<file path="src/rtl/priority_round_robin_arbiter.sv">
// -----------------------------------------------------------------------------
// priority_round_robin_arbiter
//
// Shares one resource among 8 requesters using a rotating priority pointer.
// A grant is held until the holder asserts holder_release, drops its request,
// or has held the grant for MAX_HOLD consecutive cycles. Every grant is
// followed by exactly one GAP cycle. The holder index is also shown on a
// 7-segment digit, so the display outputs are registered together with grant.
//
// Parameters:
//   MAX_HOLD        maximum consecutive cycles of one grant (1..255)
// Ports:
//   clk             system clock, rising edge
//   rst_n           asynchronous active-low reset
//   req[7:0]        level-sensitive request lines, bit i = requester i
//   holder_release  holder finished with the resource (the "release" line;
//                   renamed because release is a reserved word). Only looked
//                   at while a grant is held.
//   grant[7:0]      registered one-hot grant, zero when nobody holds it
//   busy            high while in GRANT
//   timeout         one-cycle pulse in the GAP after a forced release
//   segments[6:0]   {g,f,e,d,c,b,a} digit of the holder index, 0 when idle
//   none            high when no grant is held (decimal point)
// -----------------------------------------------------------------------------
module priority_round_robin_arbiter #(
  parameter int MAX_HOLD = 8
) (
  input  logic       clk,
  input  logic       rst_n,
  input  logic [7:0] req,
  input  logic       holder_release,
  output logic [7:0] grant,
  output logic       busy,
  output logic       timeout,
  output logic [6:0] segments,
  output logic       none
);

  typedef enum logic [1:0] {
    IDLE  = 2'd0,
    GRANT = 2'd1,
    GAP   = 2'd2
  } state_t;

  localparam logic [7:0] HOLD_LIMIT = 8'(MAX_HOLD);

  state_t     state_reg, state_next;
  logic [2:0] ptr_reg, ptr_next;
  logic [2:0] holder_reg, holder_next;
  logic [7:0] hold_cnt_reg, hold_cnt_next;
  logic [7:0] grant_next;
  logic       timeout_next;
  logic [6:0] segments_next;
  logic       none_next;

  logic [7:0] rot_req;
  logic       win_found;
  logic [2:0] win_idx;
  logic       hold_hit;
  logic       release_cond;

  // Digit pattern, bit order {g,f,e,d,c,b,a}.
  function automatic logic [6:0] digit(input logic [2:0] idx);
    logic [6:0] seg;
    case (idx)
      3'd0:    seg = 7'b0111111;
      3'd1:    seg = 7'b0000110;
      3'd2:    seg = 7'b1011011;
      3'd3:    seg = 7'b1001111;
      3'd4:    seg = 7'b1100110;
      3'd5:    seg = 7'b1101101;
      3'd6:    seg = 7'b1111101;
      default: seg = 7'b0000111;
    endcase
    return seg;
  endfunction

  // Rotate the request vector so that position j holds requester (ptr - j)
  // mod 8; the lowest set position is then the winner of the downward search.
  genvar gi;
  generate
    for (gi = 0; gi < 8; gi++) begin : g_rot
      assign rot_req[gi] = req[ptr_reg - 3'(gi)];
    end
  endgenerate

  always_comb begin
    win_found = 1'b0;
    win_idx   = 3'd0;
    for (int j = 0; j < 8; j++) begin
      if (!win_found && rot_req[j]) begin
        win_found = 1'b1;
        win_idx   = ptr_reg - 3'(j);
      end
    end
  end

  assign hold_hit     = (hold_cnt_reg == HOLD_LIMIT);
  assign release_cond = holder_release || !req[holder_reg] || hold_hit;
  assign busy         = (state_reg == GRANT);

  always_comb begin
    state_next    = state_reg;
    ptr_next      = ptr_reg;
    holder_next   = holder_reg;
    hold_cnt_next = hold_cnt_reg;
    grant_next    = grant;
    timeout_next  = 1'b0;
    segments_next = segments;
    none_next     = none;

    case (state_reg)
      IDLE: begin
        if (win_found) begin
          state_next    = GRANT;
          holder_next   = win_idx;
          hold_cnt_next = 8'd1;
          grant_next    = 8'd1 << win_idx;
          segments_next = digit(win_idx);
          none_next     = 1'b0;
        end
      end

      GRANT: begin
        if (release_cond) begin
          state_next    = GAP;
          grant_next    = 8'd0;
          segments_next = 7'd0;
          none_next     = 1'b1;
          ptr_next      = holder_reg - 3'd1;
          // A voluntary release or a dropped request outranks the limit.
          timeout_next  = hold_hit && !holder_release && req[holder_reg];
        end else if (hold_cnt_reg != 8'hFF) begin
          hold_cnt_next = hold_cnt_reg + 8'd1;
        end
      end

      GAP: begin
        state_next = IDLE;
      end

      default: begin
        state_next    = IDLE;
        grant_next    = 8'd0;
        segments_next = 7'd0;
        none_next     = 1'b1;
      end
    endcase
  end

  always_ff @(posedge clk or negedge rst_n) begin
    if (!rst_n) begin
      state_reg    <= IDLE;
      ptr_reg      <= 3'd7;
      holder_reg   <= 3'd0;
      hold_cnt_reg <= 8'd0;
      grant        <= 8'd0;
      timeout      <= 1'b0;
      segments     <= 7'd0;
      none         <= 1'b1;
    end else begin
      state_reg    <= state_next;
      ptr_reg      <= ptr_next;
      holder_reg   <= holder_next;
      hold_cnt_reg <= hold_cnt_next;
      grant        <= grant_next;
      timeout      <= timeout_next;
      segments     <= segments_next;
      none         <= none_next;
    end
  end

endmodule

</file>
<file path="config.mk">
export PLATFORM = asap7
export DESIGN_NAME = priority_round_robin_arbiter
export DESIGN_NICKNAME = d
export VERILOG_FILES = /design/src/rtl/priority_round_robin_arbiter.sv
export SDC_FILE = /design/constraint.sdc
export NUM_CORES = 1
export LEC_CHECK = 0
export ABC_CLOCK_PERIOD_IN_PS = 430
export BUFFER_PORTS_ARGS = -buffer_cell BUFx2_ASAP7_75t_R
export CAP_MARGIN = 15
export CORE_MARGIN = 1.2
export CORE_UTILIZATION = 60
export CORNER = BC
export DETAILED_ROUTE_END_ITERATION = 10
export PLACE_DENSITY = 0.82
export RECOVER_POWER = 25
export SLEW_MARGIN = 20
export SYNTH_ARGS = -nofsm -noshare
export SYNTH_HDL_FRONTEND = slang
export SYNTH_SLANG_ARGS = --single-unit
</file>
<file path="constraint.sdc">
# times in ps, capacitances in fF
create_clock -name clk -period 430 [get_ports clk]
set_input_delay 21.5 -clock clk [delete_from_list [all_inputs] [get_ports clk]]
set_output_delay 21.5 -clock clk [all_outputs]
set_load 10 [all_outputs]
</file>
---- Word-level counts from Yosys, hierarchy flattened ----
Cells that the tools add are included.
word-level totals
  bits in registers ....................... 33
  input port bits ......................... 11
  output and inout bits ................... 18
operators by class
  add/subtract/negate cells ............... 9
  magnitude comparators ................... 9
  equality and inequality tests ........... 14
  shift-type cells ........................ 1
  muxes and demuxes ....................... 53
  bitwise operators ....................... 1
  reductions and logical operators ........ 28
operators with widths
  operator                                                     count
  case mux 7 bit (7 select lines)                              1
  two-way mux 8 bit                                            5
  less-than comparator 3 x 4 -> 1 bit (second input constant)  9
  binary-select mux 1 bit (select 3 bit)                       9
  two-way mux 3 bit                                            8
  case mux 8 bit (3 select lines)                              1
  two-way mux 1 bit                                            21
  case mux 7 bit (3 select lines)                              1
  case mux 8 bit (2 select lines)                              1
  two-way mux 7 bit                                            2
  subtractor 3 bit (second input constant)                     4
  == test 3 bit (second input constant)                        3
  logical AND 1 bit                                            9
  logical NOT 1 bit                                            9
  adder 8 x 1 -> 8 bit (second input constant)                 1
  == test 8 x 4 -> 1 bit (second input constant)               1
  inequality test 8 bit (second input constant)                1
  left shift 1 x 3 -> 8 bit (first input constant)             1
  == test 3 x 2 -> 1 bit (second input constant)               2
  AND reduction 2 bit                                          3
  subtractor 3 x 1 -> 3 bit (second input constant)            2
  subtractor 3 x 2 -> 3 bit (second input constant)            2
  two-way mux 2 bit                                            2
  inequality test 2 x 1 -> 1 bit (second input constant)       2
  13 further kinds                                             15

---- Depth between registers and ports, before layout ----
Gate-level depths: netlist of run 1.
  depth in word-level cells ............... 28
  mapped depth ............................ 11
  depth with buffers taken out ............ 9

---- Least setup slack after synthesis of run 1 ----
OpenSTA, ideal clock, no wires.
  kind .................................... register to register
  start ................................... register ptr_reg[1]
  end ..................................... register segments[0]
  arrival time ............................ 300.7 ps
  data required time ...................... 424.8 ps
  slack ................................... 124.1 ps
  cell stages (with the launch flop) ...... 12
  buffers on the path ..................... 2
  period minus slack after synthesis ...... 305.9 ps
  cells stage by stage .................... DFFASRHQNx1 BUFx6f NAND2x1 OA211x2 OR3x1 OA211x2 AO32x1 AO32x1 OR4x2 BUFx6f AO32x1 AO21x2
between the ends
  longest elaborated chain between the ends .. 28
  elaborated cells between the ends (all ways) .. 65
  classes of those cells .................. 7 x add/sub; 7 x eq/ne; 35 x mux; 16 x reduce/logical
ends and longest elaborated chain
  what                                                                                RTL line  text
  start, declared                                                                     48        logic [2:0] ptr_reg, ptr_next;
  start signal, assigned                                                              163       ptr_reg <= ptr_next;
  parallel branches: the longest is 28 deep, another holds subtractor 3 x 1 -> 3 bit  --
  end signal, assigned                                                                168       segments <= segments_next;
  end, declared                                                                       35        output logic [6:0] segments,
Parallel ways; which one is timed is not known. The select of a mux whose other input is x is not followed.
A chain may end at the register's enable or synchronous reset.

---- Worst setup path in the final report of run 1 ----
  start ................................... register ptr_reg[0]
  end ..................................... register segments[3]
Same word-level chain as after synthesis.

==> results.cfg, run 1 <==
[synth]
netlist-cell-type-count = 36
synthXorXnorAreaFrac = 0.05036
compound_cell_area_share_of_the_yosys_netlist = 0.2785
syn_avg_cell_area_um2 = 0.1274
main_combinational_cell_family_by_area_after_synthesis = compound AO/OA/AOI/OAI gates
post_synth_fa_ha_maj_area_fraction = 0
synth-simple-area-share = 0.2659
cells_after_synth = 300
synth_seq_cells = 33
synth_seq_area_share = 0.3274
synth_area_um2 = 38.21
ys.warnings.count = 1

[critical_path]
critPathLaunchType = flop
worst_setup_path_end_kind = flop
crit_path_max_fanout = 17
critPathKind = reg -> reg
timing.critical_path.required_ps = 457
worst-endpoint-arrival_ps = 395

[global_routing]
grt_start_max_net_pins = 34
globalRouteOverflowTotal = 0
groute.usage.overall = 0.08148
first_pass_grt_wire_length_um = 1183
vias_in_the_first_global_route = 2656

[route]
avg_vias_per_cell = 7.161
totalWireLength_um = 712
detail_route.first_pass.iterations = 4
drc = 0
m4_length_um = 62
wl_m2_um = 267
m3WireLength_um = 365
highest_metal_layer_used_by_the_detailed_router = M5
first_iter_violations = 98
antenna_violating_nets_post_route = 0
via_count = 2986
routedWlPerCell_um = 1.707

[clock_network]
htree_levels = 2
clk_transition_reported_paths_ps = 28
root_buffer = BUFx2_ASAP7_75t_R
clk_path_buf_depth = 2
tritoncts = done
worst_skew_late_latency_ps = 39
cts.sink_count = 33
cts_made_buffers = 5

[cells_and_area]
num-fill-cells = 334
post_route_cells_drive_above_1_share = 0.3454
multiInputGateArea_um2 = 22.73
layout.cells.most_common_list = 38 x INVx1_ASAP7_75t_R, 34 x BUFx2_ASAP7_75t_R, 33 x DFFASRHQNx1_ASAP7_75t_R, 33 x TIEHIx1_ASAP7_75t_R, 28 x NAND2x1_ASAP7_75t_R
num_antenna_cells = 0
syn_to_final_growth_pct = 13.16
seqCellArea_um2 = 12.51
design.final.nets = 369
commonest_non_fill_non_tap_cell_in_the_layout = INVx1_ASAP7_75t_R

[timing]
fmax_ghz = 2.715
worst_slew_pin_tran_ps = 110.2
endpoints_failing_hold = 0
max_slew_headroom_at_the_worst_pin = 0.6556
postLayoutSetupSlackWorst_ps = 61.64
grt_setup_unrepaired = false
worst_clock_skew_ps = 3.867
tns_ps = 0
slew_viol_final = 0
final_min_period_over_clock_period = 0.8566
final.min_clock_period_ps = 368.4
timing.final.setup_violations = 0

[floorplanning]
rows = 29
die_area_um2 = 107.7
floorplan.io_pins = 29
die_height_um = 10.38
initial_core_util = 0.6148
die_width_um = 10.38
coreArea_um2 = 62.15

[placed_design]
hpwl_um = 564.1
gp_congestion = 0.6066
port_buffers = 28
place_worst_setup_slack_ps = 69.61

[hold_path]
class_of_the_worst_hold_path = in -> async

[outcome]
status = completed

[run]
timing.max_cap.violations = 0
## path summary, 6_finish.rpt
check	slack (ps)	startpoint	endpoint	depth (start not counted)
min in group clk	8	holder_release	timeout	4
max	62	ptr_reg[0]	segments[3]	9
max reg2reg	62	ptr_reg[0]	segments[3]	9
max in group asynchronous	369	rst_n	ptr_reg[0]	2
min reg2reg	40	none	none	1
min	7	rst_n	segments[2]	2
## through the flow
step / cells / utilization / cell area, um2 / hold WS (ps)
after detailed placement: 408 / 0.6845 / 42.54 / 40.85
after CTS: 417 / 0.6958 / 43.24 / 6.831
after floorplan: 332 / - / 39.61 / -4.292
after global routing: 417 / 0.6958 / 43.24 / 6.381
after global placement: 408 / 0.6845 / 42.54 / 39.81
final: 417 / 0.6958 / 43.24 / 7.015
## critical path, cell delays in order (launching register included)
cell	delay, ps
DFFASRHQNx1_ASAP7_75t_R	72
INVx2_ASAP7_75t_R	33
OA211x2_ASAP7_75t_R	44
OR3x1_ASAP7_75t_R	29
OA211x2_ASAP7_75t_R	32
AO32x1_ASAP7_75t_R	23
AO32x1_ASAP7_75t_R	21
OR4x2_ASAP7_75t_R	50
XNOR2x2_ASAP7_75t_R	29
AO221x1_ASAP7_75t_R	19
## cell type report
cell class / count / area share
Tie cell: 33 / 0.03338
Tap cell: 58 / 0.03911
Timing Repair Buffer: 33 / 0.05833
Clock buffer: 5 / 0.008429
Multi-Input combinational cell: 213 / 0.5256
Sequential cell: 33 / 0.2893
Inverter: 39 / 0.03978
Clock inverter: 3 / 0.006069
## Yosys cell counts
master	n	area, um2
INVx1_ASAP7_75t_R	38	1.662
DFFASRHQNx1_ASAP7_75t_R	33	12.51
NAND2x1_ASAP7_75t_R	28	2.449
OA211x2_ASAP7_75t_R	26	3.033
AND2x2_ASAP7_75t_R	20	1.750
OR3x1_ASAP7_75t_R	18	1.575
AO21x1_ASAP7_75t_R	12	1.050
AO32x1_ASAP7_75t_R	12	1.400
OA21x2_ASAP7_75t_R	12	1.225
BUFx2_ASAP7_75t_R	11	0.8019
OAI21x1_ASAP7_75t_R	10	1.166
XNOR2x2_ASAP7_75t_R	9	1.443
AND3x1_ASAP7_75t_R	8	0.6998
NOR2x1_ASAP7_75t_R	8	0.6998
AOI21x1_ASAP7_75t_R	7	0.8165
OR4x1_ASAP7_75t_R	7	0.7144
AND4x1_ASAP7_75t_R	5	0.5103
OR2x2_ASAP7_75t_R	5	0.4374
AO221x1_ASAP7_75t_R	3	0.4374
OR5x1_ASAP7_75t_R	3	0.3499
XOR2x2_ASAP7_75t_R	3	0.4811
AND5x1_ASAP7_75t_R	2	0.2333
AO21x2_ASAP7_75t_R	2	0.2041
AO222x2_ASAP7_75t_R	2	0.3499
AO22x1_ASAP7_75t_R	2	0.2624
AOI22x1_ASAP7_75t_R	2	0.2916
BUFx6f_ASAP7_75t_R	2	0.2916
NAND3x1_ASAP7_75t_R	2	0.3208
AO31x2_ASAP7_75t_R	1	0.2333
AOI211x1_ASAP7_75t_R	1	0.1750
BUFx4f_ASAP7_75t_R	1	0.1166
INVx2_ASAP7_75t_R	1	0.05832
NAND2x2_ASAP7_75t_R	1	0.1458
NOR3x1_ASAP7_75t_R	1	0.1604
OR4x2_ASAP7_75t_R	1	0.1166
TIEHIx1_ASAP7_75t_R	1	0.04374
## metal layers
metal  track usage  vias to the layer above
M1               -                     1158
M2          0.1866                     1615
M3          0.1703                      191
M4         0.01961                       22
M5         0.01727                        0
M6               0                        0
M7               0                        -
## logic make-up after synthesis
family | Yosys count
other cells | 1
buf+inv | 53
xor+xnor | 12
flops | 33
compound gates | 92
simple gates | 109
## what timing repair did
item,CTS,global route
endpoints found under the hold margin,17,0
hold buffers,1,0
resized for setup,0,0
setup buffers,0,0
Power of run 1 is not shown: default switching activity piles up to over one toggle a cycle in this logic, so the estimate is an artifact.
==> inputs of run 2 (changes only) <==
- CORE_MARGIN: 1.2 -> unset
- SLEW_MARGIN: 20 -> 5
==> run 2 against run 1 <==
Non-clock buffer count decreased by 1. Fmax is 1.9% higher. Critical path depth is the same. Hold slack gained 2.1 ps. Final area grew 0.34%. Clock skew is 0.085 ps lower. First-iteration DRC count decreased by 23%. Count of clock-buffer cells in the layout increased by 2. Register-to-register slack better by 7 ps. Flip-flop and latch count did not move.
==> results.cfg, run 2 (synthesized netlist as in run 1, its figures left out) <==
[clock_network]
post-cts-setup-buffers = 0
cts_made_buffers = 5
worst_skew_late_latency_ps = 38
root_buffer = BUFx2_ASAP7_75t_R
clk_transition_reported_paths_ps = 24
clk_path_buf_depth = 2
post_cts_resized = 0
tritoncts = done
cts.sink_count = 33
htree_levels = 2

[placed_design]
port_buffers = 28
hpwl_um = 543.7
gp_congestion = 0.6650
placed_instances = 407

[critical_path]
cp_cell_sequence = INVx2 -> OA211x2 -> OR3x1 -> OA211x2 -> AO32x1 -> AO32x1 -> OR4x2 -> XNOR2x2 -> AO221x1
crit_path_max_fanout = 17
critPathLaunchType = flop
worst_setup_path_end_kind = flop
worst-endpoint-arrival_ps = 387
max_stage_delay_ps = 68
cp_slowest_cell = DFFASRHQNx1_ASAP7_75t_R
timing.critical_path.required_ps = 456
critPathKind = reg -> reg

[cells_and_area]
commonest_non_fill_non_tap_cell_in_the_layout = INVx1_ASAP7_75t_R
layout.cells.most_common_list = 38 x INVx1_ASAP7_75t_R, 34 x BUFx2_ASAP7_75t_R, 33 x DFFASRHQNx1_ASAP7_75t_R, 33 x TIEHIx1_ASAP7_75t_R, 28 x NAND2x1_ASAP7_75t_R
design.final.nets = 368
post_route_cells_drive_above_1_share = 0.3436
final_cell_count_no_fill = 416
syn_to_final_growth_pct = 13.55
post-route-util = 0.6981
num_antenna_cells = 0

[timing]
grt_setup_unrepaired = false
final.min_clock_period_ps = 361.4
max_slew_headroom_at_the_worst_pin = 0.6564
timing.final.setup_violations = 0
fmax_ghz = 2.767
worst_clock_skew_ps = 3.782
worst_slew_pin_tran_ps = 110.0
worst_hold_slack_ps = 9.112
endpoints_failing_hold = 0
final_min_period_over_clock_period = 0.8406
slew_viol_final = 0
tns_ps = 0

[floorplanning]
coreArea_um2 = 62.15
rows = 29
die_area_um2 = 99.60
die_height_um = 9.980
initial_core_util = 0.6148
die_width_um = 9.980
floorplan.io_pins = 29

[route]
drc = 0
antenna_violating_nets_post_route = 0
wl_m2_um = 261
avg_vias_per_cell = 7.368
detail_route.first_pass.iterations = 3
via_count = 3065
first_iter_violations = 75
routedWlPerCell_um = 1.700
totalWireLength_um = 707
m4_length_um = 77
m3WireLength_um = 349

[global_routing]
globalRouteOverflowTotal = 0
first_pass_grt_wire_length_um = 1135
grt_start_max_net_pins = 34
groute.usage.overall = 0.08715
vias_in_the_first_global_route = 2589

[run]
timing.max_cap.violations = 0

[outcome]
status = completed

[hold_path]
class_of_the_worst_hold_path = in -> reg
==> run 2: path summary, 6_finish.rpt <==
check | startpoint | to | slack (ps) | cells after the start
worst max-delay path | ptr_reg[0] | segments[3] | 69 | 9
worst min-delay path | holder_release | timeout | 9 | 4
worst max register to register | ptr_reg[0] | segments[3] | 69 | 9
worst min register to register | none | none | 41 | 1
max in group asynchronous | rst_n | none | 369 | 2
min in group asynchronous | rst_n | hold_cnt_reg[3] | 10 | 2
==> run 2: routing by layer <==
metal  vias to the layer above  part of all wire  global-route usage
M1                        1156                 -                   -
M3                         189              0.49              0.1747
M6                           0                 0                   0
M7                           -                 0                   0
M2                        1694              0.37              0.2051
M5                           0             0.027             0.02057
M4                          26              0.11             0.02342
==> run 2: what timing repair did <==
item / 4_1_cts / 5_1_grt
endpoints found under the setup margin: 0 / 0
hold endpoints to repair: 2 / 0
hold buffers: 1 / 0
==> run 2: layout make-up <==
class                           count  area [um2]
Clock inverter                      1     0.08748
Fill cell                         354       18.76
Inverter                           39       1.720
Tie cell                           33       1.443
Tap cell                           58       1.691
Timing Repair Buffer               32       2.377
Multi-Input combinational cell    213       22.73
Sequential cell                    33       12.51
Clock buffer                        7      0.8311
==> run 2: metrics by stage <==
stage	setup slack [ps]	instance area (um2)
after global placement	78.76	42.40
after CTS	72.18	43.39
final	68.56	43.39
after floorplan	124.1	39.61
after detailed placement	75.46	42.40
after global routing	62.33	43.39
==> run 2: critical path: cells and delay by family, from the launching register on <==
kind,cells,cell delay (ps)
AOI/OAI and AO/OA,5,138
and+or+nand+nor,2,78
DFF,1,68
buffers and inverters,1,31
xor gates and xnor gates,1,29
Power of run 2 is left out for the same reason.
==> inputs of run 3 (changes only) <==
- ABC_CLOCK_PERIOD_IN_PS: 430 -> 370
- clock period: 430 -> 370 ps (I/O delays scaled with it)
==> run 3 against run 2 <==
Die area is the same. Core utilization shrank 0.23 points. Final cell count grew 0.24%. Routed wire length grew 5.0%.
==> results.cfg, run 3 (synthesized netlist as in run 1, its figures left out) <==
[critical_path]
r2r_start = ptr_reg[1]
critPathKind = reg -> reg
timing.reg2reg.worst_path_depth = 10
worst-endpoint-arrival_ps = 380
crit_path_max_fanout = 40
cp_slowest_cell = OR4x2_ASAP7_75t_R
max_stage_delay_ps = 50
timing.critical_path.required_ps = 397
critical_path.top_delay_family = simple AND/OR/NAND/NOR gates
worstReg2RegEnd = segments[3]
critPathLaunchType = flop
cp_cell_sequence = BUFx6f -> AND2x2 -> XNOR2x2 -> OR3x1 -> OA211x2 -> AO32x1 -> AO32x1 -> OR4x2 -> XNOR2x2 -> AO221x1
critPathBufInv = 1
worst_setup_path_end_kind = flop
rrSetupSlack_ps = 18

[cells_and_area]
num_antenna_cells = 0
commonest_non_fill_non_tap_cell_in_the_layout = INVx1_ASAP7_75t_R
post-route-util = 0.6958
post_route_cells_drive_above_1_share = 0.3454
design.final.nets = 369
layout.cells.most_common_list = 38 x INVx1_ASAP7_75t_R, 34 x BUFx2_ASAP7_75t_R, 33 x DFFASRHQNx1_ASAP7_75t_R, 33 x TIEHIx1_ASAP7_75t_R, 28 x NAND2x1_ASAP7_75t_R
syn_to_final_growth_pct = 13.16

[timing]
endpoints_failing_hold = 0
final_min_period_over_clock_period = 0.9524
worst_slew_pin_tran_ps = 112.5
grt_setup_unrepaired = false
final.min_clock_period_ps = 352.4
tns_ps = 0
fmax_ghz = 2.838
max_slew_headroom_at_the_worst_pin = 0.6483
timing.final.setup_violations = 0
worst_clock_skew_ps = 4.024
slew_viol_final = 0

[global_routing]
vias_in_the_first_global_route = 2752
first_pass_grt_wire_length_um = 1179
groute.usage.overall = 0.09127
grt_start_max_net_pins = 41
globalRouteOverflowTotal = 0

[outcome]
status = completed

[route]
routedWlPerCell_um = 1.779
totalWireLength_um = 742
via_count = 3127
antenna_violating_nets_post_route = 0
detail_route.first_pass.iterations = 4
first_iter_violations = 75
avg_vias_per_cell = 7.499
drc = 0

[clock_network]
root_buffer = BUFx2_ASAP7_75t_R
cts.sink_count = 33
post-cts-setup-buffers = 0
tritoncts = done
post_cts_resized = 0
htree_levels = 2
clk_path_buf_depth = 2
cts_made_buffers = 5
clk_transition_reported_paths_ps = 25
worst_skew_late_latency_ps = 40

[floorplanning]
coreArea_um2 = 62.15
initial_core_util = 0.6148
die_width_um = 9.980
die_area_um2 = 99.60
floorplan.io_pins = 29
die_height_um = 9.980
rows = 29

[hold_path]
class_of_the_worst_hold_path = in -> async

[placed_design]
hpwl_um = 569.8
gp_congestion = 0.6535
port_buffers = 28

[run]
timing.max_cap.violations = 0
## run 3: changes by cell type in the layout (fill, tap and decap cells not counted), sizes merged
cell | before | now
INV | 40 | 42
BUF | 39 | 38
## run 3: how the worst max path moves through the flow
| stage | startpoint | to | slack (ps) | depth (start not counted) |
|---|---|---|---|---|
| finish | ptr_reg[1] | segments[3] | 18 | 10 |
| global route | ptr_reg[1] | segments[3] | 18 | 10 |
| CTS | ptr_reg[1] | segments[3] | 28 | 10 |
| detailed placement | ptr_reg[1] | segments[3] | 33 | 10 |
| global placement | ptr_reg[1] | segments[3] | 38 | 10 |
| floorplan | ptr_reg[1] | segments[0] | 64 | 11 |
## run 3: timing repair
action,4_1_cts,5_1_grt
endpoints found under the setup margin,0,0
hold buffers,1,0
endpoints found under the hold margin,29,0
## run 3: layer usage
layer	routed length, um	GRT usage
M7	0	0
M6	0	0
M2	255	0.2010
M4	84	0.02383
M5	22	0.02314
M3	380	0.1936
## run 3: stage by stage
step / cell area [um2] / hold slack (ps) / worst slack, ps / std cells
6_report: 43.24 / 3.193 / 17.61 / 417
5_1_grt: 43.24 / 4.054 / 17.94 / 417
4_1_cts: 43.24 / 4.806 / 28.37 / 417
3_5_place_dp: 42.54 / 40.22 / 32.94 / 408
3_3_place_gp: 42.54 / 39.76 / 38.19 / 408
2_1_floorplan: 39.61 / -7.292 / 64.11 / 332
## run 3: area by class of cell
class	count	area (um2)
Multi-Input combinational cell	213	22.73
Clock inverter	3	0.2624
Fill cell	348	18.91
Tap cell	58	1.691
Timing Repair Buffer	33	2.522
Inverter	39	1.720
Sequential cell	33	12.51
Tie cell	33	1.443
Clock buffer	5	0.3645
Power of run 3 is left out for the same reason.
